The PDK used here is IHP SG13G2 with a modified .lib file: the timing, capacitance and power values were changed, while the .lef, .gds and wire RC files are unchanged. All results below are for the modified .lib, and differ from what the original PDK gives.

**src/rtl/alu_multicycle.sv**
```systemverilog
// alu_multicycle: ALU with single-cycle arithmetic/logic, bit-serial shifts and
// an optional iterative signed multiplier.
// Build option: define ALU_MUL_EN to include the shift-add multiplier for opcode
// 111; without it that opcode returns zero in a single cycle.
module alu_multicycle #(
  parameter int unsigned WIDTH = 16
) (
  input  logic             clk,
  input  logic             rst,
  input  logic             start,
  input  logic [2:0]       opc,
  input  logic [WIDTH-1:0] inN,
  input  logic [WIDTH-1:0] inM,
  input  logic             inC,
  output logic             busy,
  output logic             done,
  output logic [WIDTH-1:0] outF,
  output logic             zer,
  output logic             neg,
  output logic             ovf,
  output logic             cout
);

  localparam int unsigned SHW = $clog2(WIDTH);
  localparam int unsigned CW  = SHW + 1;
  localparam int unsigned SW  = WIDTH + 1;
`ifdef ALU_MUL_EN
  localparam int unsigned PW  = 2 * WIDTH;
`endif

  localparam logic [2:0] OP_ADD = 3'd0;
  localparam logic [2:0] OP_SUB = 3'd1;
  localparam logic [2:0] OP_ASR = 3'd2;
  localparam logic [2:0] OP_SHL = 3'd3;
  localparam logic [2:0] OP_AND = 3'd4;
  localparam logic [2:0] OP_OR  = 3'd5;
  localparam logic [2:0] OP_NOT = 3'd6;
  localparam logic [2:0] OP_MUL = 3'd7;

  typedef enum logic [1:0] {IDLE, RUN, DONE} state_t;

  state_t           state, state_n;
  logic [2:0]       op_q, op_n;
  logic [WIDTH-1:0] sreg_q, sreg_n;
  logic [CW-1:0]    cnt_q, cnt_n;
  logic             busy_n, done_n;
  logic [WIDTH-1:0] outf_n;
  logic             zer_n, neg_n, ovf_n, cout_n;

  logic [SHW-1:0]   sh;
  logic [WIDTH-1:0] addb;
  logic             add_cin;
  logic [SW-1:0]    sum;
  logic [WIDTH-1:0] one_res;
  logic             one_ovf, one_cout;
  logic [WIDTH-1:0] shift_res;

  logic             fin;
  logic [WIDTH-1:0] fin_res;
  logic             fin_ovf, fin_cout;

`ifdef ALU_MUL_EN
  logic [PW-1:0]    acc_q, acc_n, mcand_q, mcand_n, addend, prod;
  logic [WIDTH-1:0] mplier_q, mplier_n;
`endif

  // Single-cycle results computed straight from the request inputs
  always_comb begin
    sh       = inM[SHW-1:0];
    addb     = (opc == OP_SUB) ? ~inM : inM;
    add_cin  = (opc == OP_SUB) ? 1'b1 : inC;
    sum      = {1'b0, inN} + {1'b0, addb} + SW'(add_cin);
    one_res  = '0;
    one_ovf  = 1'b0;
    one_cout = 1'b0;
    case (opc)
      OP_ADD, OP_SUB: begin
        one_res  = sum[WIDTH-1:0];
        one_cout = sum[WIDTH];
        one_ovf  = (inN[WIDTH-1] == addb[WIDTH-1]) && (sum[WIDTH-1] != inN[WIDTH-1]);
      end
      OP_AND:         one_res = inN & inM;
      OP_OR:          one_res = inN | inM;
      OP_NOT:         one_res = ~inM;
      OP_ASR, OP_SHL: one_res = inN;  // zero shift amount
      default:        one_res = '0;   // multiply opcode with no multiplier built
    endcase
  end

  // One iteration of the running shift or multiply
  always_comb begin
    shift_res = (op_q == OP_ASR) ? {sreg_q[WIDTH-1], sreg_q[WIDTH-1:1]}
                                 : {sreg_q[WIDTH-2:0], 1'b0};
`ifdef ALU_MUL_EN
    // The multiplier MSB carries negative weight, so the final step subtracts
    addend = '0;
    if (mplier_q[0]) begin
      addend = (cnt_q == CW'(1)) ? (~mcand_q + PW'(1)) : mcand_q;
    end
    prod = acc_q + addend;
`endif
  end

  // Next state, datapath update and result/flag capture
  always_comb begin
    state_n  = state;
    op_n     = op_q;
    sreg_n   = sreg_q;
    cnt_n    = cnt_q;
    busy_n   = 1'b0;
    done_n   = 1'b0;
    outf_n   = outF;
    zer_n    = zer;
    neg_n    = neg;
    ovf_n    = ovf;
    cout_n   = cout;
    fin      = 1'b0;
    fin_res  = '0;
    fin_ovf  = 1'b0;
    fin_cout = 1'b0;
`ifdef ALU_MUL_EN
    acc_n    = acc_q;
    mcand_n  = mcand_q;
    mplier_n = mplier_q;
`endif
    case (state)
      RUN: begin
        busy_n = 1'b1;
        cnt_n  = cnt_q - CW'(1);
        sreg_n = shift_res;
`ifdef ALU_MUL_EN
        acc_n    = prod;
        mcand_n  = {mcand_q[PW-2:0], 1'b0};
        mplier_n = {1'b0, mplier_q[WIDTH-1:1]};
`endif
        if (cnt_q == CW'(1)) begin
          fin     = 1'b1;
          fin_res = shift_res;
`ifdef ALU_MUL_EN
          if (op_q == OP_MUL) begin
            fin_res = prod[WIDTH-1:0];
            fin_ovf = !((&prod[PW-1:WIDTH-1]) || !(|prod[PW-1:WIDTH-1]));
          end
`endif
        end
      end
      default: begin
        // IDLE and DONE both accept a new request
        state_n = IDLE;
        if (start) begin
          op_n = opc;
          if ((opc == OP_ASR || opc == OP_SHL) && sh != '0) begin
            state_n = RUN;
            busy_n  = 1'b1;
            sreg_n  = inN;
            cnt_n   = CW'(sh);
          end
`ifdef ALU_MUL_EN
          else if (opc == OP_MUL) begin
            state_n  = RUN;
            busy_n   = 1'b1;
            acc_n    = '0;
            mcand_n  = {{WIDTH{inN[WIDTH-1]}}, inN};
            mplier_n = inM;
            cnt_n    = CW'(WIDTH);
          end
`endif
          else begin
            fin      = 1'b1;
            fin_res  = one_res;
            fin_ovf  = one_ovf;
            fin_cout = one_cout;
          end
        end
      end
    endcase
    if (fin) begin
      state_n = DONE;
      busy_n  = 1'b0;
      done_n  = 1'b1;
      outf_n  = fin_res;
      zer_n   = (fin_res == '0);
      neg_n   = fin_res[WIDTH-1];
      ovf_n   = fin_ovf;
      cout_n  = fin_cout;
    end
  end

  // State and datapath registers, synchronous reset
  always_ff @(posedge clk) begin
    if (rst) begin
      state    <= IDLE;
      op_q     <= OP_ADD;
      sreg_q   <= '0;
      cnt_q    <= '0;
      busy     <= 1'b0;
      done     <= 1'b0;
      outF     <= '0;
      zer      <= 1'b1;
      neg      <= 1'b0;
      ovf      <= 1'b0;
      cout     <= 1'b0;
`ifdef ALU_MUL_EN
      acc_q    <= '0;
      mcand_q  <= '0;
      mplier_q <= '0;
`endif
    end else begin
      state    <= state_n;
      op_q     <= op_n;
      sreg_q   <= sreg_n;
      cnt_q    <= cnt_n;
      busy     <= busy_n;
      done     <= done_n;
      outF     <= outf_n;
      zer      <= zer_n;
      neg      <= neg_n;
      ovf      <= ovf_n;
      cout     <= cout_n;
`ifdef ALU_MUL_EN
      acc_q    <= acc_n;
      mcand_q  <= mcand_n;
      mplier_q <= mplier_n;
`endif
    end
  end

endmodule

```
**config.mk**
```make
export PLATFORM = ihp-sg13g2
export DESIGN_NAME = alu_multicycle
export DESIGN_NICKNAME = d
export VERILOG_FILES = /design/src/rtl/alu_multicycle.sv
export SDC_FILE = /design/constraint.sdc
export NUM_CORES = 1
export LEC_CHECK = 0
export BUFFER_PORTS_ARGS = -buffer_cell sg13g2_buf_2
export CAP_MARGIN = 20
export CORE_ASPECT_RATIO = 0.75
export CORE_MARGIN = 17
export CORE_UTILIZATION = 39
export CTS_BUF_LIST = sg13g2_buf_8 sg13g2_buf_16
export CTS_CLUSTER_DIAMETER = 30
export CTS_CLUSTER_SIZE = 5
export DETAILED_ROUTE_END_ITERATION = 7
export LIB_FILES = /design/modified/sg13g2_stdcell_typ_1p20V_25C.lib
export SLEW_MARGIN = 40
export SYNTH_ARGS = -nofsm -noshare
export SYNTH_HDL_FRONTEND = slang
export SYNTH_SLANG_ARGS = --single-unit
```
**constraint.sdc**
```tcl
create_clock -name clk -period 1.7 [get_ports clk]
set_clock_uncertainty 0.1 [all_clocks]
set_input_delay 0.085 -clock clk [delete_from_list [all_inputs] [get_ports clk]]
set_output_delay 0.085 -clock clk [all_outputs]
set_load 0.02 [all_outputs]
```
**ihp-sg13g2_excerpts/config.mk**
```make
# Excerpt of ihp-sg13g2/config.mk
# A value set with ?= is a default, which the design's own settings replace.
export DONT_USE_CELLS += \
sg13g2_lgcp_1 \
sg13g2_sighold \
sg13g2_slgcp_1 \
sg13g2_dfrbp_2
export CORE_MARGIN ?= 17.5
export PLACE_DENSITY ?= 0.65
export MIN_ROUTING_LAYER    ?= Metal2
export MAX_ROUTING_LAYER    ?= Metal5
```
**ihp-sg13g2_excerpts/tech.lef**
```lef
# Excerpt of ihp-sg13g2/lef/sg13g2_tech.lef
LAYER Metal2
  TYPE ROUTING ;
  DIRECTION VERTICAL ;
  PITCH 0.48 ;
  WIDTH 0.20 ;
END Metal2
LAYER Metal3
  TYPE ROUTING ;
  DIRECTION HORIZONTAL ;
  PITCH 0.42 ;
  WIDTH 0.20 ;
END Metal3
LAYER Metal4
  TYPE ROUTING ;
  DIRECTION VERTICAL ;
  PITCH 0.48 ;
  WIDTH 0.20 ;
END Metal4
LAYER Metal5
  TYPE ROUTING ;
  DIRECTION HORIZONTAL ;
  PITCH 0.42 ;
  WIDTH 0.20 ;
END Metal5
# Excerpt of ihp-sg13g2/lef/sg13g2_stdcell.lef
SITE CoreSite
  CLASS CORE ;
  SIZE 0.48 BY 3.78 ;
END CoreSite
```
**ihp-sg13g2_excerpts/setRC.tcl**
```tcl
# Excerpt of ihp-sg13g2/setRC.tcl
# kohm/um and pF/um, for estimates until the routed wires are extracted.
set_layer_rc -layer Metal2 -resistance 2.53519E-03 -capacitance 1.69121E-04
set_layer_rc -layer Metal3 -resistance 1.54329E-03 -capacitance 1.82832E-04
set_layer_rc -layer Metal4 -resistance 6.31424E-04 -capacitance 1.66454E-04
set_layer_rc -layer Metal5 -resistance 6.84051E-04 -capacitance 8.57431E-05
set_wire_rc -signal -resistance 2.07259E-03 -capacitance 1.73072E-04
set_wire_rc -clock -resistance 2.48603E-03 -capacitance 1.44812E-04
```
**ihp-sg13g2_excerpts/modified/cells.lib**
```liberty
/* modified .lib: these are not the original PDK's values */
/* An excerpt, not the whole library; the values are the modified ones that the flow read. It holds,
   for a selection of cell families, the type with the most instances after synthesis (run 1). Some
   cells of the worst setup path after synthesis (run 1) are included. Delay tables are given for
   some arcs of that path, cut to the rows and columns near its slews and loads. Of an arc's
   conditions, only those that set its delay on the path are kept. Further tables are examples, with
   their first few index points only. Other cells, attributes and tables are omitted. */
/* /design/modified/sg13g2_stdcell_typ_1p20V_25C.lib (modified) */
library (sg13g2_stdcell_typ_1p20V_25C) {
  delay_model : table_lookup;
  capacitive_load_unit (1,pf);
  leakage_power_unit : "1pW";
  time_unit : "1ns";
  voltage_unit : "1V";
  nom_voltage : 1.2;
  power_lut_template (POWER_7x7ds1) {
    variable_1 : input_transition_time;
    variable_2 : total_output_net_capacitance;
  }
  lu_table_template (TIMING_DELAY_7x7ds1) {
    variable_1 : input_net_transition;
    variable_2 : total_output_net_capacitance;
  }
  power_lut_template (passive_POWER_7x1ds1) {
    variable_1 : input_transition_time;
  }
  cell (sg13g2_a21oi_1) {
    area : 9.072;
    cell_leakage_power : 50.3699;
    pin (Y) {
      direction : "output";
      function : "!((A1*A2)+B1)";
    }
    pin (A1) {
      direction : "input";
      capacitance : 0.00394824;
      rise_capacitance : 0.00391156;
      fall_capacitance : 0.00398492;
    }
    pin (A2) {
      direction : "input";
      capacitance : 0.00399483;
      rise_capacitance : 0.00405552;
      fall_capacitance : 0.00393414;
    }
    pin (B1) {
      direction : "input";
      capacitance : 0.00377056;
      rise_capacitance : 0.00386293;
      fall_capacitance : 0.0036782;
    }
  }
  cell (sg13g2_a221oi_1) {
    area : 14.5152;
    pin (Y) {
      direction : "output";
      function : "!((A1*A2)+(B1*B2)+C1)";
      timing () {
        related_pin : "A2";
        timing_sense : negative_unate;
        timing_type : combinational;
        when : "(A1 * B1 * !B2 * !C1)";
        cell_rise (TIMING_DELAY_7x7ds1) {
          index_1 ("0.0186, 0.0966");
          index_2 ("0.001, 0.0234");
          values ( \
            "0.073545, 0.197333", \
            "0.0923106, 0.216878" \
          );
        }
      }
    }
    pin (A1) {
      direction : "input";
      capacitance : 0.00388618;
      rise_capacitance : 0.00385304;
      fall_capacitance : 0.00391932;
    }
    pin (A2) {
      direction : "input";
      capacitance : 0.00393324;
      rise_capacitance : 0.0039965;
      fall_capacitance : 0.00386999;
    }
    pin (B1) {
      direction : "input";
      capacitance : 0.00383113;
      rise_capacitance : 0.00382024;
      fall_capacitance : 0.00384203;
    }
    pin (B2) {
      direction : "input";
      capacitance : 0.00395697;
      rise_capacitance : 0.00404168;
      fall_capacitance : 0.00387228;
    }
    pin (C1) {
      direction : "input";
      capacitance : 0.00374123;
      rise_capacitance : 0.00384271;
      fall_capacitance : 0.00363974;
    }
  }
  cell (sg13g2_and2_1) {
    area : 9.072;
    cell_leakage_power : 70.1811;
    pin (X) {
      direction : "output";
      function : "(A*B)";
      timing () {
        related_pin : "A";
        timing_sense : positive_unate;
        timing_type : combinational;
        cell_rise (TIMING_DELAY_7x7ds1) {
          index_1 ("0.0186, 0.0966");
          index_2 ("0.001, 0.0234");
          values ( \
            "0.0364636, 0.0742951", \
            "0.054168, 0.0925348" \
          );
        }
      }
    }
    pin (A) {
      direction : "input";
      capacitance : 0.00292394;
      rise_capacitance : 0.00292603;
      fall_capacitance : 0.00292185;
    }
    pin (B) {
      direction : "input";
      capacitance : 0.00291654;
      rise_capacitance : 0.00297792;
      fall_capacitance : 0.00285515;
    }
  }
  cell (sg13g2_buf_1) {
    area : 7.2576;
    cell_leakage_power : 71.7061;
    pin (X) {
      direction : "output";
      function : "A";
    }
    pin (A) {
      direction : "input";
      capacitance : 0.002535;
      rise_capacitance : 0.00256786;
      fall_capacitance : 0.00250214;
    }
  }
  cell (sg13g2_buf_8) {
    area : 23.5872;
    pin (X) {
      direction : "output";
      function : "A";
      timing () {
        related_pin : "A";
        timing_sense : positive_unate;
        timing_type : combinational;
        cell_fall (TIMING_DELAY_7x7ds1) {
          index_1 ("0.0186, 0.0966, 0.174");
          index_2 ("0.001, 0.1872");
          values ( \
            "0.0365637, 0.0745787", \
            "0.0581148, 0.0968316", \
            "0.0724635, 0.112435" \
          );
        }
      }
    }
    pin (A) {
      direction : "input";
      capacitance : 0.00959367;
      rise_capacitance : 0.00975391;
      fall_capacitance : 0.00943345;
    }
  }
  cell (sg13g2_dfrbpq_1) {
    area : 48.9888;
    cell_leakage_power : 296.099;
    pin (Q) {
      direction : "output";
      function : "IQ";
      timing () {
        related_pin : "CLK";
        timing_sense : non_unate;
        timing_type : rising_edge;
        cell_rise (TIMING_DELAY_7x7ds1) {
          index_1 ("0.0186, 0.0966");
          index_2 ("0.001, 0.0234");
          values ( \
            "0.0890978, 0.126287", \
            "0.110513, 0.14803" \
          );
        }
      }
    }
    pin (CLK) {
      direction : "input";
      capacitance : 0.00288047;
      rise_capacitance : 0.00308812;
      fall_capacitance : 0.0026382;
      internal_power () {
        rise_power (passive_POWER_7x1ds1) {
          index_1 ("0.0186, 0.0966, 0.174");
          values ( \
            "0.0175644, 0.0169502, 0.0169922" \
          );
        }
      }
    }
    pin (D) {
      direction : "input";
      capacitance : 0.0014764;
      rise_capacitance : 0.00146591;
      fall_capacitance : 0.00148691;
    }
    pin (RESET_B) {
      direction : "input";
      capacitance : 0.00529013;
      rise_capacitance : 0.00530045;
      fall_capacitance : 0.00528152;
    }
    ff (IQ,IQN) {
      clear : "RESET_B'";
      clocked_on : "CLK";
      next_state : "D";
    }
  }
  cell (sg13g2_inv_1) {
    area : 5.4432;
    cell_leakage_power : 28.9815;
    pin (Y) {
      direction : "output";
      function : "!(A)";
      timing () {
        related_pin : "A";
        timing_sense : negative_unate;
        timing_type : combinational;
        cell_rise (TIMING_DELAY_7x7ds1) {
          index_1 ("0.0186, 0.0966, 0.174");
          index_2 ("0.001, 0.0234, 0.039");
          values ( \
            "0.0197421, 0.081501, 0.123012", \
            "0.0382401, 0.122284, 0.165448", \
            "0.0474809, 0.154589, 0.202788" \
          );
        }
      }
    }
    pin (A) {
      direction : "input";
      capacitance : 0.00387106;
      rise_capacitance : 0.00394092;
      fall_capacitance : 0.00380121;
    }
  }
  cell (sg13g2_mux2_1) {
    area : 18.144;
    cell_leakage_power : 211.852;
    pin (X) {
      direction : "output";
      function : "(!S*A0)+(S*A1)";
      timing () {
        related_pin : "A0";
        timing_sense : positive_unate;
        timing_type : combinational;
        cell_rise (TIMING_DELAY_7x7ds1) {
          index_1 ("0.0186, 0.0966, 0.174");
          index_2 ("0.001, 0.0234");
          values ( \
            "0.0451022, 0.0854183", \
            "0.0653764, 0.105882", \
            "0.0791729, 0.120189" \
          );
        }
      }
    }
    pin (A0) {
      direction : "input";
      capacitance : 0.00300299;
      rise_capacitance : 0.00304885;
      fall_capacitance : 0.00295713;
    }
    pin (A1) {
      direction : "input";
      capacitance : 0.00311538;
      rise_capacitance : 0.00316105;
      fall_capacitance : 0.00306971;
    }
    pin (S) {
      direction : "input";
      capacitance : 0.00545433;
      rise_capacitance : 0.00550432;
      fall_capacitance : 0.00540435;
    }
  }
  cell (sg13g2_nand2_1) {
    area : 7.2576;
    cell_leakage_power : 38.9979;
    pin (Y) {
      direction : "output";
      function : "!(A*B)";
    }
    pin (A) {
      direction : "input";
      capacitance : 0.00435775;
      rise_capacitance : 0.00442074;
      fall_capacitance : 0.00429477;
    }
    pin (B) {
      direction : "input";
      capacitance : 0.00449696;
      rise_capacitance : 0.00467501;
      fall_capacitance : 0.0043189;
    }
  }
  cell (sg13g2_nand4_1) {
    area : 10.8864;
    pin (Y) {
      direction : "output";
      function : "!(A*B*C*D)";
      timing () {
        related_pin : "D";
        timing_sense : negative_unate;
        timing_type : combinational;
        cell_fall (TIMING_DELAY_7x7ds1) {
          index_1 ("0.0966, 0.174, 0.3294");
          index_2 ("0.001, 0.0234");
          values ( \
            "0.071804, 0.19139", \
            "0.08349, 0.206868", \
            "0.100643, 0.23365" \
          );
        }
      }
    }
    pin (A) {
      direction : "input";
      capacitance : 0.00433526;
      rise_capacitance : 0.00438273;
      fall_capacitance : 0.00428777;
    }
    pin (B) {
      direction : "input";
      capacitance : 0.00454561;
      rise_capacitance : 0.00469154;
      fall_capacitance : 0.00439967;
    }
    pin (C) {
      direction : "input";
      capacitance : 0.0045739;
      rise_capacitance : 0.00473901;
      fall_capacitance : 0.00440878;
    }
    pin (D) {
      direction : "input";
      capacitance : 0.004529;
      rise_capacitance : 0.00471312;
      fall_capacitance : 0.0043449;
    }
  }
  cell (sg13g2_nor2_1) {
    area : 7.2576;
    cell_leakage_power : 60.5342;
    pin (Y) {
      direction : "output";
      function : "!(A+B)";
      internal_power () {
        related_pin : "B";
        rise_power (POWER_7x7ds1) {
          index_1 ("0.0186, 0.0966, 0.174");
          index_2 ("0.001, 0.0234, 0.039");
          values ( \
            "0.00231879, 0.0027525, 0.0027551", \
            "0.0022322, 0.00248956, 0.00252643", \
            "0.00239216, 0.0024666, 0.00248637" \
          );
        }
      }
    }
    pin (A) {
      direction : "input";
      capacitance : 0.00310149;
      rise_capacitance : 0.00307242;
      fall_capacitance : 0.00313056;
    }
    pin (B) {
      direction : "input";
      capacitance : 0.00297744;
      rise_capacitance : 0.00305263;
      fall_capacitance : 0.00290225;
    }
  }
  cell (sg13g2_nor4_1) {
    area : 10.8864;
    pin (Y) {
      direction : "output";
      function : "!(A+B+C+D)";
      timing () {
        related_pin : "C";
        timing_sense : negative_unate;
        timing_type : combinational;
        cell_rise (TIMING_DELAY_7x7ds1) {
          index_1 ("0.0186, 0.0966, 0.174");
          index_2 ("0.001, 0.0234, 0.039");
          values ( \
            "0.0751762, 0.280702, 0.421852", \
            "0.0936058, 0.300598, 0.442237", \
            "0.106681, 0.319448, 0.461198" \
          );
        }
      }
    }
    pin (A) {
      direction : "input";
      capacitance : 0.00304648;
      rise_capacitance : 0.00301145;
      fall_capacitance : 0.00308151;
    }
    pin (B) {
      direction : "input";
      capacitance : 0.00306306;
      rise_capacitance : 0.00305375;
      fall_capacitance : 0.00307236;
    }
    pin (C) {
      direction : "input";
      capacitance : 0.00303178;
      rise_capacitance : 0.00304589;
      fall_capacitance : 0.00301765;
    }
    pin (D) {
      direction : "input";
      capacitance : 0.00288924;
      rise_capacitance : 0.00298295;
      fall_capacitance : 0.00279554;
    }
  }
  cell (sg13g2_o21ai_1) {
    area : 9.072;
    cell_leakage_power : 89.9144;
    pin (Y) {
      direction : "output";
      function : "!((A1+A2)*B1)";
      timing () {
        related_pin : "A1";
        timing_sense : negative_unate;
        timing_type : combinational;
        cell_rise (TIMING_DELAY_7x7ds1) {
          index_1 ("0.0186, 0.0966");
          index_2 ("0.001, 0.0234");
          values ( \
            "0.0374312, 0.125231", \
            "0.053395, 0.143378" \
          );
        }
      }
      internal_power () {
        related_pin : "B1";
        rise_power (POWER_7x7ds1) {
          index_1 ("0.0186, 0.0966");
          index_2 ("0.001, 0.0234, 0.039");
          values ( \
            "0.00158805, 0.00206962, 0.00206247", \
            "0.00144423, 0.0018483, 0.00188484" \
          );
        }
      }
    }
    pin (A1) {
      direction : "input";
      capacitance : 0.00397843;
      rise_capacitance : 0.00408773;
      fall_capacitance : 0.00386913;
    }
    pin (A2) {
      direction : "input";
      capacitance : 0.00394191;
      rise_capacitance : 0.0041625;
      fall_capacitance : 0.00372132;
    }
    pin (B1) {
      direction : "input";
      capacitance : 0.00378736;
      rise_capacitance : 0.00389355;
      fall_capacitance : 0.00368118;
    }
  }
  cell (sg13g2_or2_1) {
    area : 9.072;
    cell_leakage_power : 49.4048;
    pin (X) {
      direction : "output";
      function : "(A+B)";
      timing () {
        related_pin : "A";
        timing_sense : positive_unate;
        timing_type : combinational;
        cell_fall (TIMING_DELAY_7x7ds1) {
          index_1 ("0.0186, 0.0966");
          index_2 ("0.001, 0.0234, 0.039");
          values ( \
            "0.055637, 0.0944256, 0.116042", \
            "0.0732528, 0.112535, 0.134171" \
          );
        }
      }
    }
    pin (A) {
      direction : "input";
      capacitance : 0.00318469;
      rise_capacitance : 0.0031725;
      fall_capacitance : 0.00319687;
    }
    pin (B) {
      direction : "input";
      capacitance : 0.00296328;
      rise_capacitance : 0.00303016;
      fall_capacitance : 0.0028964;
    }
  }
  cell (sg13g2_tiehi) {
    area : 7.2576;
    cell_leakage_power : 49.3562;
    pin (L_HI) {
      direction : "output";
      function : "1";
    }
  }
  cell (sg13g2_xnor2_1) {
    area : 14.5152;
    cell_leakage_power : 155.814;
    pin (Y) {
      direction : "output";
      function : "!(A^B)";
      timing () {
        related_pin : "A";
        timing_sense : non_unate;
        timing_type : combinational;
        cell_rise (TIMING_DELAY_7x7ds1) {
          index_1 ("0.0186, 0.0966, 0.174");
          index_2 ("0.001, 0.0234, 0.039");
          values ( \
            "0.0271981, 0.0932075, 0.138174", \
            "0.0409689, 0.109291, 0.15444", \
            "0.0495236, 0.123184, 0.168721" \
          );
        }
      }
    }
    pin (A) {
      direction : "input";
      capacitance : 0.00567801;
      rise_capacitance : 0.00571153;
      fall_capacitance : 0.00564449;
    }
    pin (B) {
      direction : "input";
      capacitance : 0.00513919;
      rise_capacitance : 0.00516071;
      fall_capacitance : 0.00511768;
    }
  }
}
```
Results with the modified .lib:
-- Yosys cells after proc, flatten, opt, wreduce, memory -nomap -nowiden
Cells that the tools add are included.
- output and inout port bits: 22
- bits in registers: 48
- bitwise gates (word level): 4
- equality and inequality tests: 12
- reductions and logical operators: 13
- add/subtract/negate cells: 3
- mux-type cells: 34
- operators with widths (kind ; count):
    $mux W16 ; 9
    $pmux W16 S5 ; 1
    $mux W1 ; 19
    $add A16 B16 Y17 ; 1
    $add A17 B1 Y17 ; 1
    $and A16 B16 Y16 ; 1
    $logic_not A16 Y1 ; 1
    $not A16 Y16 ; 1
    $or A16 B16 Y16 ; 1
    $mux W5 ; 3
    $eq A3 B2 Y1 const B ; 3
    $eq A3 B3 Y1 const B ; 3
    $reduce_or A2 Y1 ; 3
    $eq A5 B1 Y1 const B ; 1
    $sub A5 B1 Y5 const B ; 1
    $mux W2 ; 2
    $reduce_and A2 Y1 ; 2
    $reduce_bool A2 Y1 ; 2
    $reduce_bool A4 Y1 ; 1
    $eq A3 B1 Y1 const B ; 1
    $logic_not A3 Y1 ; 1
    $eq A2 B1 Y1 const B ; 1
    $logic_and A1 B1 Y1 ; 2
    $ne A2 B2 Y1 const B ; 1
    4 further kinds ; 4

-- Logic depth before layout (Yosys ltp)
Gate-level depths: netlist (run 1).
- word-level depth: 10
- mapped depth: 15

-- Worst setup path before layout (run 1)
No wires, ideal clock.
- kind: input port to flip-flop
- start: input port opc[2]
- end: register zer
- arrival: 1.191 ns
- slack: 0.341 ns
- cell stages on the path: 14
- cells stage by stage: buf_8 -> or2_1 -> buf_4 -> o21ai_1 -> nor2_2 -> a221oi_1 -> nand4_1 -> nand3_1 -> a221oi_1 -> buf_4 -> a21o_1 -> nor4_1 -> nand4_1 -> o21ai_1
- word-level cells in the longest chain between the ends: 9
- ends and longest elaborated chain (item ; RTL line ; text):
    from (decl) ; 11 ; input logic [2:0] opc,
    $eq A3 B1 Y1 ; 70, 71, 76 ;
    $mux W16 ; 70 ; addb = (opc == OP_SUB) ? ~inM : inM;
    $add A16 B16 Y17 ; 72 ; sum = {1'b0, inN} + {1'b0, addb} + SW'(add_cin);
    $add A17 B1 Y17 ; 72 ;
    $pmux W16 S5 ; 76 ; case (opc)
    $mux W16 ; 152 ; if ((opc == OP_ASR || opc == OP_SHL) && sh != '0) begin
    $mux W16 ; 150 ; if (start) begin
    $mux W16 ; 126 ; case (state)
    $logic_not A16 Y1 ; 182 ; zer_n = (fin_res == '0);
    to (signal assigned) ; 216 ; zer <= zer_n;
    to (decl) ; 18 ; output logic zer,
Several ways; a longest one is shown, not always the timed one.
A chain may end at the register's enable or synchronous reset.

-- Worst setup path after layout (run 1)
- start: input port opc[0]
- end: register zer
The elaborated chain is that of the path after synthesis.

-- The excerpt's cells in the synthesized netlist (run 1)
- cells by type (cell ; count ; area of all instances (µm²)):
    o21ai_1 ; 87 ; 789.3
    nor2_1 ; 85 ; 616.9
    nand2_1 ; 69 ; 500.8
    buf_1 ; 61 ; 442.7
    a21oi_1 ; 58 ; 526.2
    dfrbpq_1 ; 47 ; 2302.5
    xnor2_1 ; 36 ; 522.5
    mux2_1 ; 26 ; 471.7
    inv_1 ; 23 ; 125.2
    a221oi_1 ; 17 ; 246.8
    nor4_1 ; 16 ; 174.2
    nand4_1 ; 9 ; 98.0
    and2_1 ; 9 ; 81.6
    or2_1 ; 6 ; 54.4
    buf_8 ; 1 ; 23.6
    tiehi ; 1 ; 7.3
    other types (19) ; 171 ; 1842.4
    total ; 722 ; 8826.0

-- Cell delays on the worst setup path before layout (run 1)
No wires, ideal clock.
- kind: input port to flip-flop
- input arrival: 0.0850 ns
- arc by arc (cell ; timing arc ; edge in and out ; slew at the input (ns) ; load capacitance (pF) ; cell delay (ns)):
    buf_8 ; A->X ; fall->fall ; 0.0000 ; 0.0316 ; 0.0376
    or2_1 ; A->X ; fall->fall ; 0.0155 ; 0.0069 ; 0.0651
    buf_4 ; A->X ; fall->fall ; 0.0234 ; 0.0325 ; 0.0502
    o21ai_1 ; A1->Y ; fall->rise ; 0.0229 ; 0.0119 ; 0.0811
    nor2_2 ; B->Y ; rise->fall ; 0.0852 ; 0.0244 ; 0.0637
    a221oi_1 ; A2->Y ; fall->rise ; 0.0459 ; 0.0225 ; 0.1993
    nand4_1 ; D->Y ; rise->fall ; 0.2142 ; 0.0087 ; 0.1311
    nand3_1 ; B->Y ; fall->rise ; 0.0930 ; 0.0101 ; 0.0579
    a221oi_1 ; A1->Y ; rise->fall ; 0.0461 ; 0.0040 ; 0.0481
    buf_4 ; A->X ; fall->fall ; 0.0483 ; 0.0321 ; 0.0570
    a21o_1 ; A1->X ; fall->fall ; 0.0231 ; 0.0062 ; 0.0672
    nor4_1 ; C->Y ; fall->rise ; 0.0228 ; 0.0047 ; 0.1102
    nand4_1 ; D->Y ; rise->fall ; 0.1092 ; 0.0039 ; 0.0891
    o21ai_1 ; A1->Y ; fall->rise ; 0.0612 ; 0.0015 ; 0.0480
- arrival: 1.1908 ns
- data required time: 1.5319 ns
- slack: 0.3411 ns

Results with the modified .lib:
==> results.yml, run 1 <==
power:
  leakage_nw: 615
  finalPower_mw: 4.17
  ir_drop_mv: 6.46
  p_per_area_mw_per_mm2: 419
critical_path:
  cp_max_fo: 8
  endpoint: "zer"
  r2r-start: "state[1]"
  r2r_end: "zer"
  end_kind: "register"
  r2r_cells: 11
  startpoint: "opc[0]"
  cpMostUsedCell: "buf_1"
  cp.required_ns: 1.63
  start_kind: "input pin"
  path_class: "in -> reg"
  cp.arrival_ns: 1.44
  cpPeakStageDelay_ns: 0.17
  crit_chain: "buf_2 > buf_1 > buf_1 > nand2_1 > buf_1 > xnor2_1 > nor4_1 > a221oi_1 > buf_1 > o21ai_1 > a21oi_1 > nor3_2 > nand4_1 > o21ai_1"
  critPathSlowestCell: "nand2_1"
  rrSetupSlack_ns: 0.31
route:
  metal3_wirelength_um: 9530
  vias_per_cell: 6.36
  vias: 5370
  wl_per_cell_um: 25.6
  drt_pre_antenna_iters: 4
  drt-metal2-wl_um: 11200
  wl_metal4_um: 906
  antenna_left: 0
  drt_iter0_drc: 366
  wl_um: 21600
  drc_errors: 0
synthesis:
  synth_most_common_cell: "o21ai_1"
  ys_types: 35
  synth-seq-cells: 47
  syn_area_mm2: 0.00883
  ys_top_cells_by_area: "dfrbpq_1 (26%), o21ai_1 (8.9%), nor2_1 (7.0%)"
  avgSynthCellArea_um2: 12.2
  yosys.area.top_type: "dfrbpq_1"
  synth_cells: 722
  ys_warn_count: 1
  yosysTopAreaCellShare: 0.261
  yosys-top-cells-count: "o21ai_1 (87), nor2_1 (85), nand2_1 (69)"
  ys.flop_type: "dfrbpq_1"
  seq_area_frac_synth: 0.261
timing:
  drv_fanout: 0
  finalSetupTns_ns: 0
  fmax_mhz: 662
  finalSetupViolations: 0
  min_period_ns: 1.51
  max-slew-margin-rel: 0.883
  tightest_slew_ns: 0.295
  fin_crit_sh: 0.889
  rsz0062_at_grt: "false"
  final_hold_viol_count: 0
  drv_slew: 0
floorplan:
  die_w_um: 208
  die_h_um: 164
  start_util: 0.408
  nWellTaps: 0
  ios: 61
  die_area_mm2: 0.0341
  core_mm2: 0.0216
  rows: 33
global_routing:
  grt_pass1_wl_um: 34400
  grt_pass1_vias: 5329
  track_usage: 0.0856
  antenna_found_initial: 0
  grt_max_degree: 9
  overflow: 0
placement:
  port_buffers: 60
  placed_area_mm2: 0.00971
  hpwlAfterDp_um: 17800
  gp_congestion: 0.500
clocking:
  cts_tree: "done"
  cts_root_buf: "buf_8"
  clkSinkCount: 47
  numCtsBuffers: 9
  htreeDepth: 3
  path_clk_slew_ns: 0.02
  cts_buffer_depth: 2
  cts_setup_buffers: 0
  insertion_delay_ns: 0.10
cells_and_area:
  nNetsFinal: 885
  area_growth_pct: 12.6
  diodes: 0
  drive_gt1_frac: 0.0935
  postLayoutCellArea_mm2: 0.00994
run_status:
  outcome: "complete, no violations"
job:
  max_cap_violations: 0
min_path:
  hold_path.class: "in -> reg"
critical path, delay by kind of cell:
kind	cells	cell delay, ns
compound gates	4	0.28
xor+xnor	1	0.07
simple gates	4	0.52
buf+inv	5	0.48
worst min-delay path by stage:
stage / slack, ns / end / startpoint / cells after the start
after floorplan: 0.06 / sreg_q[0] / sreg_q[0] / 2
after global placement: 0.07 / outF[11] / rst / 2
after detailed placement: 0.07 / outF[11] / rst / 2
after CTS: 0.02 / op_q[0] / start / 3
after global routing: 0.02 / op_q[0] / start / 3
final: 0.03 / op_q[0] / start / 3
cell families (layout without fill, tap and decap cells):
kind of cell              count (synthesis)  count (layout)  synth area share
other                                     1              47          0.000822
muxes                                    26              26            0.0534
DFF                                      47              47             0.261
xor gates and xnor gates                 52              52            0.0855
AOI/OAI and AO/OA                       206             206             0.235
and+or+nand+nor                         297             297             0.288
buffers and inverters                    93             170            0.0769
where the power goes:
part | internal, mW | switching [mW]
Sequential | 2.53 | 0.0285
Clock | 0.437 | 0.288
Combinational | 0.351 | 0.534
Total | 3.31 | 0.851
cell type report:
type	count	area (µm²)
clock inverters	1	5.44
flip-flops and latches	47	2300
multi-input cells	581	5840
clock buffers	9	212
inverters	24	132
repair buffers	136	1110
tie cells	47	341
fillers	1404	11700
state kept, by name, summed over array words and instances (netlist names):
signal,count
state,2
sreg_q,16
cout,1
zer,1
done,1
busy,1
outF,16
cnt_q,5
ovf,1
op_q,3
routing by layer:
metal   part of all wire  global-route usage
Metal3              0.44               0.136
Metal2              0.52               0.213
Metal4             0.042             0.00263
Metal5                 0                   0
through the flow:
stage / setup slack (ns) / hold WS, ns / cells / utilization
after global routing: 0.0852 / 0.0212 / 845 / 0.460
after floorplan: 0.341 / 0.0589 / 768 / -
final: 0.189 / 0.0263 / 845 / 0.460
after detailed placement: 0.120 / 0.0681 / 834 / 0.449
after CTS: 0.221 / 0.0159 / 845 / 0.460
after global placement: 0.173 / 0.0652 / 834 / 0.449
cell usage in the layout (no fill, tap or decap), drive strengths merged, types with 25 or more instances in the layout:
| master | count |
|---|---|
| tiehi | 47 |
| inv | 25 |
| nor2 | 87 |
| a21oi | 58 |
| nor3 | 43 |
| buf | 144 |
| a22oi | 27 |
| o21ai | 87 |
| nand2 | 70 |
| mux2 | 26 |
| dfrbpq | 47 |
| xnor2 | 36 |
what timing repair did:
item                                   CTS  global route
hold buffers                             1             0
gates resized for setup                  0             0
endpoints found under the hold margin    1             0
Note: power is estimated with default switching activity, not from simulation.
==> inputs of run 2 (changes only) <==
CORE_ASPECT_RATIO = 1.75   (was 0.75)
PLACE_DENSITY = 0.59   (was unset)
Results with the modified .lib:
==> run 2 against run 1 <==
Net effect:
- worst hold slack improved by 0.0066 ns
- sequential share of layout area barely moved
- combinational power fell by 0.5%
- power fell by 0.35%
- worst setup slack improved by 0.010 ns
- critical path depth did not move
- fmax rose by 0.69%
- wire length fell by 2.3%
- core utilization fell by 1.4 points
- first-iteration DRC count rose by 9.6%
- global-route usage fell by 0.18 points
==> results.yml, run 2 (synthesis results as in run 1) <==
run_status:
  outcome: "complete, no violations"
critical_path:
  cp.depth: 14
  crit_chain: "buf_2 > or2_1 > o21ai_1 > nor2_2 > a221oi_1 > buf_1 > nand3_1 > a21oi_1 > xor2_1 > a221oi_1 > nand3_1 > nor4_2 > nand4_1 > o21ai_1"
  rrSetupSlack_ns: 0.31
  end_kind: "register"
  cp.arrival_ns: 1.43
  start_kind: "input pin"
  critPathSlowestCell: "a221oi_1"
  cpPeakStageDelay_ns: 0.17
  cp_max_fo: 6
  r2r_cells: 10
  cp.required_ns: 1.63
  cp_num_buf_inv: 2
  critPathTopFamily: "simple AND/OR/NAND/NOR gates"
  path_class: "in -> reg"
job:
  max_cap_violations: 0
min_path:
  hold_depth: 3
  hold_path.class: "in -> reg"
route:
  vias_per_cell: 6.45
  wl_per_cell_um: 25.0
  metal3_wirelength_um: 8890
  drc_errors: 0
  drt_iter0_drc: 401
  wl_metal4_um: 947
  antenna_left: 0
  wl_um: 21100
  vias: 5452
  drt-metal2-wl_um: 11300
  drt_pre_antenna_iters: 5
power:
  finalPower_mw: 4.15
  leakage_nw: 645
  intPower_mw: 3.32
  p_per_area_mw_per_mm2: 418
  sw_frac_of_total: 0.201
  switchingPower_uw: 835
  ir_drop_mv: 5.53
  comb_power_share: 0.212
  sequentialPowerShare: 0.616
  pwr-share-clk: 0.172
clocking:
  numCtsBuffers: 9
  htreeDepth: 3
  clkSinkCount: 47
  path_clk_slew_ns: 0.02
  cts_tree: "done"
  cts_buffer_depth: 2
  hold_buffers: 1
  cts_resized: 0
  cts_setup_buffers: 0
  cts_root_buf: "buf_8"
  insertion_delay_ns: 0.10
cells_and_area:
  diodes: 0
  nNetsFinal: 885
  top_regs: "outF: 16 flops, sreg_q: 16 flops, cnt_q: 5 flops"
  final_cell_mix: "o21ai_1 (87), nor2_1 (85), buf_1 (73)"
  mostFrequentLayoutCell: "o21ai_1"
  area_growth_pct: 12.6
  postLayoutCellArea_mm2: 0.00994
  drive_gt1_frac: 0.0923
  fillers: 1477
floorplan:
  start_util: 0.396
  rows: 52
  core_mm2: 0.0223
  die_area_mm2: 0.0344
  nWellTaps: 0
  ios: 61
  die_h_um: 233
  die_w_um: 148
timing:
  final_hold_viol_count: 0
  max-slew-margin-rel: 0.886
  rsz0062_at_grt: "false"
  finalSetupTns_ns: 0
  fin_crit_sh: 0.882
  drv_fanout: 0
  fmax_mhz: 667
  drv_slew: 0
  min_period_ns: 1.50
  tightest_slew_ns: 0.286
  finalSetupViolations: 0
placement:
  hpwlAfterDp_um: 17500
  port_buffers: 60
  gp_congestion: 0.486
  placed_area_mm2: 0.00971
global_routing:
  grt_pass1_vias: 5387
  grt_pass1_wl_um: 34000
  antenna_found_initial: 0
  grt_max_degree: 9
  overflow: 0
  track_usage: 0.0838
==> run 2: cell types whose count changed in the layout (fill, tap and decap cells not counted) <==
cell   before  now
buf_1      72   73
buf_2      63   62
==> run 2: cell type report <==
type	count	area, µm²	area share
clock inverters	1	5.44	0.000548
tie cells	47	341	0.0343
repair buffers	136	1110	0.112
clock buffers	9	212	0.0214
multi-input cells	581	5840	0.587
flip-flops and latches	47	2300	0.232
inverters	24	132	0.0133
==> run 2: worst paths after layout <==
kind,startpoint,to
max,opc[2],zer
min,start,op_q[0]
max reg2reg,op_q[1],zer
min reg2reg,outF[7],outF[7]
==> run 2: power by group through the flow <==
stage	registers [mW]	logic (mW)	clock network [mW]
floorplan	2.58	0.639	0
global placement	2.57	0.857	0
detailed placement	2.57	0.871	0
CTS	2.56	0.876	0.730
global route	2.56	0.968	0.770
finish	2.56	0.881	0.713
==> run 2: through the flow <==
step                      instances  worst slack, ns  hold WS [ns]   util
after floorplan                 768            0.341        0.0589      -
after global placement          834            0.101        0.0665  0.436
after detailed placement        834           0.0780        0.0691  0.436
after CTS                       845            0.182        0.0192  0.446
after global routing            845           0.0623        0.0357  0.446
final                           845            0.200        0.0330  0.446
==> run 2: routing by layer <==
metal   vias up  global-route usage  share of wire
Metal5        -                   0              0
Metal4        0             0.00131          0.045
Metal3      182               0.121           0.42
Metal2     2506               0.224           0.53
Metal1     2764                   -              -
==> run 2: worst reg2reg max path, stage by stage (launching register included) <==
cell and delay [ns]:
dfrbpq_1 0.09, inv_1 0.04, nor3_1 0.22, buf_1 0.15, buf_1 0.15, mux2_1 0.12
a21oi_1 0.05, o21ai_1 0.07, nor4_2 0.17, nand4_1 0.10, o21ai_1 0.05
==> inputs of run 3 (changes only) <==
PLACE_DENSITY = 0.54   (was 0.59)
Results with the modified .lib:
==> run 3 against run 2 <==
Net effect:
- sequential power about the same
- critical path depth unchanged
- fmax down 1.2%
- final area up 0.11%
- worst setup slack worse by 0.019 ns
- combinational power about the same
- cell count up 0.12%
- die area unchanged
- global-route usage up 0.14 points
- via count down 1.4%
- register-to-register slack better by 0.03 ns
- largest cell class unchanged
==> results.yml, run 3 (synthesis results as in run 1) <==
timing:
  fmax_mhz: 658
  final_hold_viol_count: 0
  tightest_slew_ns: 0.278
  min_period_ns: 1.52
  drv_fanout: 0
  drv_slew: 0
  finalSetupTns_ns: 0
  max-slew-margin-rel: 0.889
  finalSetupViolations: 0
  rsz0062_at_grt: "false"
  fin_crit_sh: 0.893
  whs_ns: 0.0286
critical_path:
  r2r_cells: 12
  start_kind: "input pin"
  r2r-start: "op_q[1]"
  cp.arrival_ns: 1.45
  path_class: "in -> reg"
  rrSetupSlack_ns: 0.34
  end_kind: "register"
  r2r_end: "zer"
  cp.required_ns: 1.63
  cp_max_fo: 8
floorplan:
  die_h_um: 233
  nWellTaps: 0
  core_mm2: 0.0223
  start_util: 0.396
  die_area_mm2: 0.0344
  rows: 52
  ios: 61
  die_w_um: 148
min_path:
  hold_path.class: "in -> reg"
  min-delay-start: "start"
  hold_depth: 3
  holdPathEnd: "op_q[0]"
power:
  leakage_nw: 639
  ir_drop_mv: 8.84
  p_per_area_mw_per_mm2: 417
placement:
  hpwlAfterDp_um: 17700
  port_buffers: 60
  placed_area_mm2: 0.00972
  placed_cells: 835
  gp_congestion: 0.487
cells_and_area:
  fin_util: 0.447
  area_growth_pct: 12.7
  multi_input_area_mm2: 0.00584
  fin_cells: 846
  drive_gt1_frac: 0.0946
  register_area_mm2: 0.00230
  top_regs: "outF: 16 flops, sreg_q: 16 flops, cnt_q: 5 flops"
  final_cell_mix: "o21ai_1 (87), nor2_1 (85), buf_1 (72)"
  mostFrequentLayoutCell: "o21ai_1"
  postLayoutCellArea_mm2: 0.00995
  nNetsFinal: 886
  fillers: 1516
  diodes: 0
route:
  vias_per_cell: 6.36
  wl_um: 21300
  drt_iter0_drc: 418
  drc_errors: 0
  antenna_left: 0
  wl_per_cell_um: 25.2
  drt_pre_antenna_iters: 4
  vias: 5377
clocking:
  cts_root_buf: "buf_8"
  cts_tree: "done"
  insertion_delay_ns: 0.10
  cts_setup_buffers: 0
  path_clk_slew_ns: 0.02
  cts_buffer_depth: 2
  numCtsBuffers: 9
  htreeDepth: 3
  clkSinkCount: 47
global_routing:
  overflow: 0
  grt_pass1_vias: 5384
  grt_max_degree: 9
  track_usage: 0.0851
  antenna_found_initial: 0
  grt_pass1_wl_um: 34000
job:
  max_cap_violations: 0
run_status:
  outcome: "complete, no violations"
run 3: cell types whose count changed in the layout (fill, tap and decap cells not counted), sizes merged:
cell and delta:
buf +1
run 3: critical path: stages:
cell	delay, ns
buf_2	0.06
nor2_2	0.10
buf_1	0.13
nand2_1	0.16
o21ai_1	0.11
nor4_1	0.05
nand3b_1	0.09
xnor2_1	0.06
a221oi_1	0.16
and4_1	0.12
nand3_1	0.07
nor4_2	0.10
nand4_1	0.10
o21ai_1	0.06
run 3: how the worst max path moves through the flow:
stage / to / slack [ns] / depth (start not counted) / from
floorplan: zer / 0.34 / 14 / opc[2]
global placement: zer / 0.12 / 14 / opc[2]
detailed placement: zer / 0.07 / 14 / opc[2]
CTS: zer / 0.18 / 14 / opc[2]
global route: zer / 0.05 / 15 / opc[2]
finish: zer / 0.18 / 14 / opc[2]
run 3: stage by stage:
step	power (mW)	setup WS, ns
after floorplan	3.22	0.341
after CTS	4.17	0.181
after global placement	3.43	0.121
final	4.15	0.181
after global routing	4.31	0.0457
after detailed placement	3.44	0.0746
run 3: layer usage:
metal / GRT usage / wire, µm / part of all wire / vias up
Metal5: 0 / 0 / 0 / -
Metal4: 0.00222 / 828 / 0.039 / 0
Metal3: 0.127 / 9100 / 0.43 / 165
Metal2: 0.222 / 11400 / 0.53 / 2458
Metal1: - / - / - / 2754
run 3: repair_timing:
item                                   in CTS  in global routing
hold buffers                                1                  0
endpoints found under the hold margin       6                  0
resized for setup                           0                  0
run 3: final cells by class:
class                   count  share of cell area
multi-input cells         581               0.587
clock inverters             1            0.000547
clock buffers               9              0.0213
tie cells                  47              0.0343
flip-flops and latches     47               0.231
inverters                  24              0.0133
repair buffers            137               0.112
run 3: power breakdown:
part | internal (mW) | total, mW | switching, mW
Combinational | 0.352 | 0.879 | 0.527
Clock | 0.437 | 0.718 | 0.281
Sequential | 2.53 | 2.56 | 0.0305
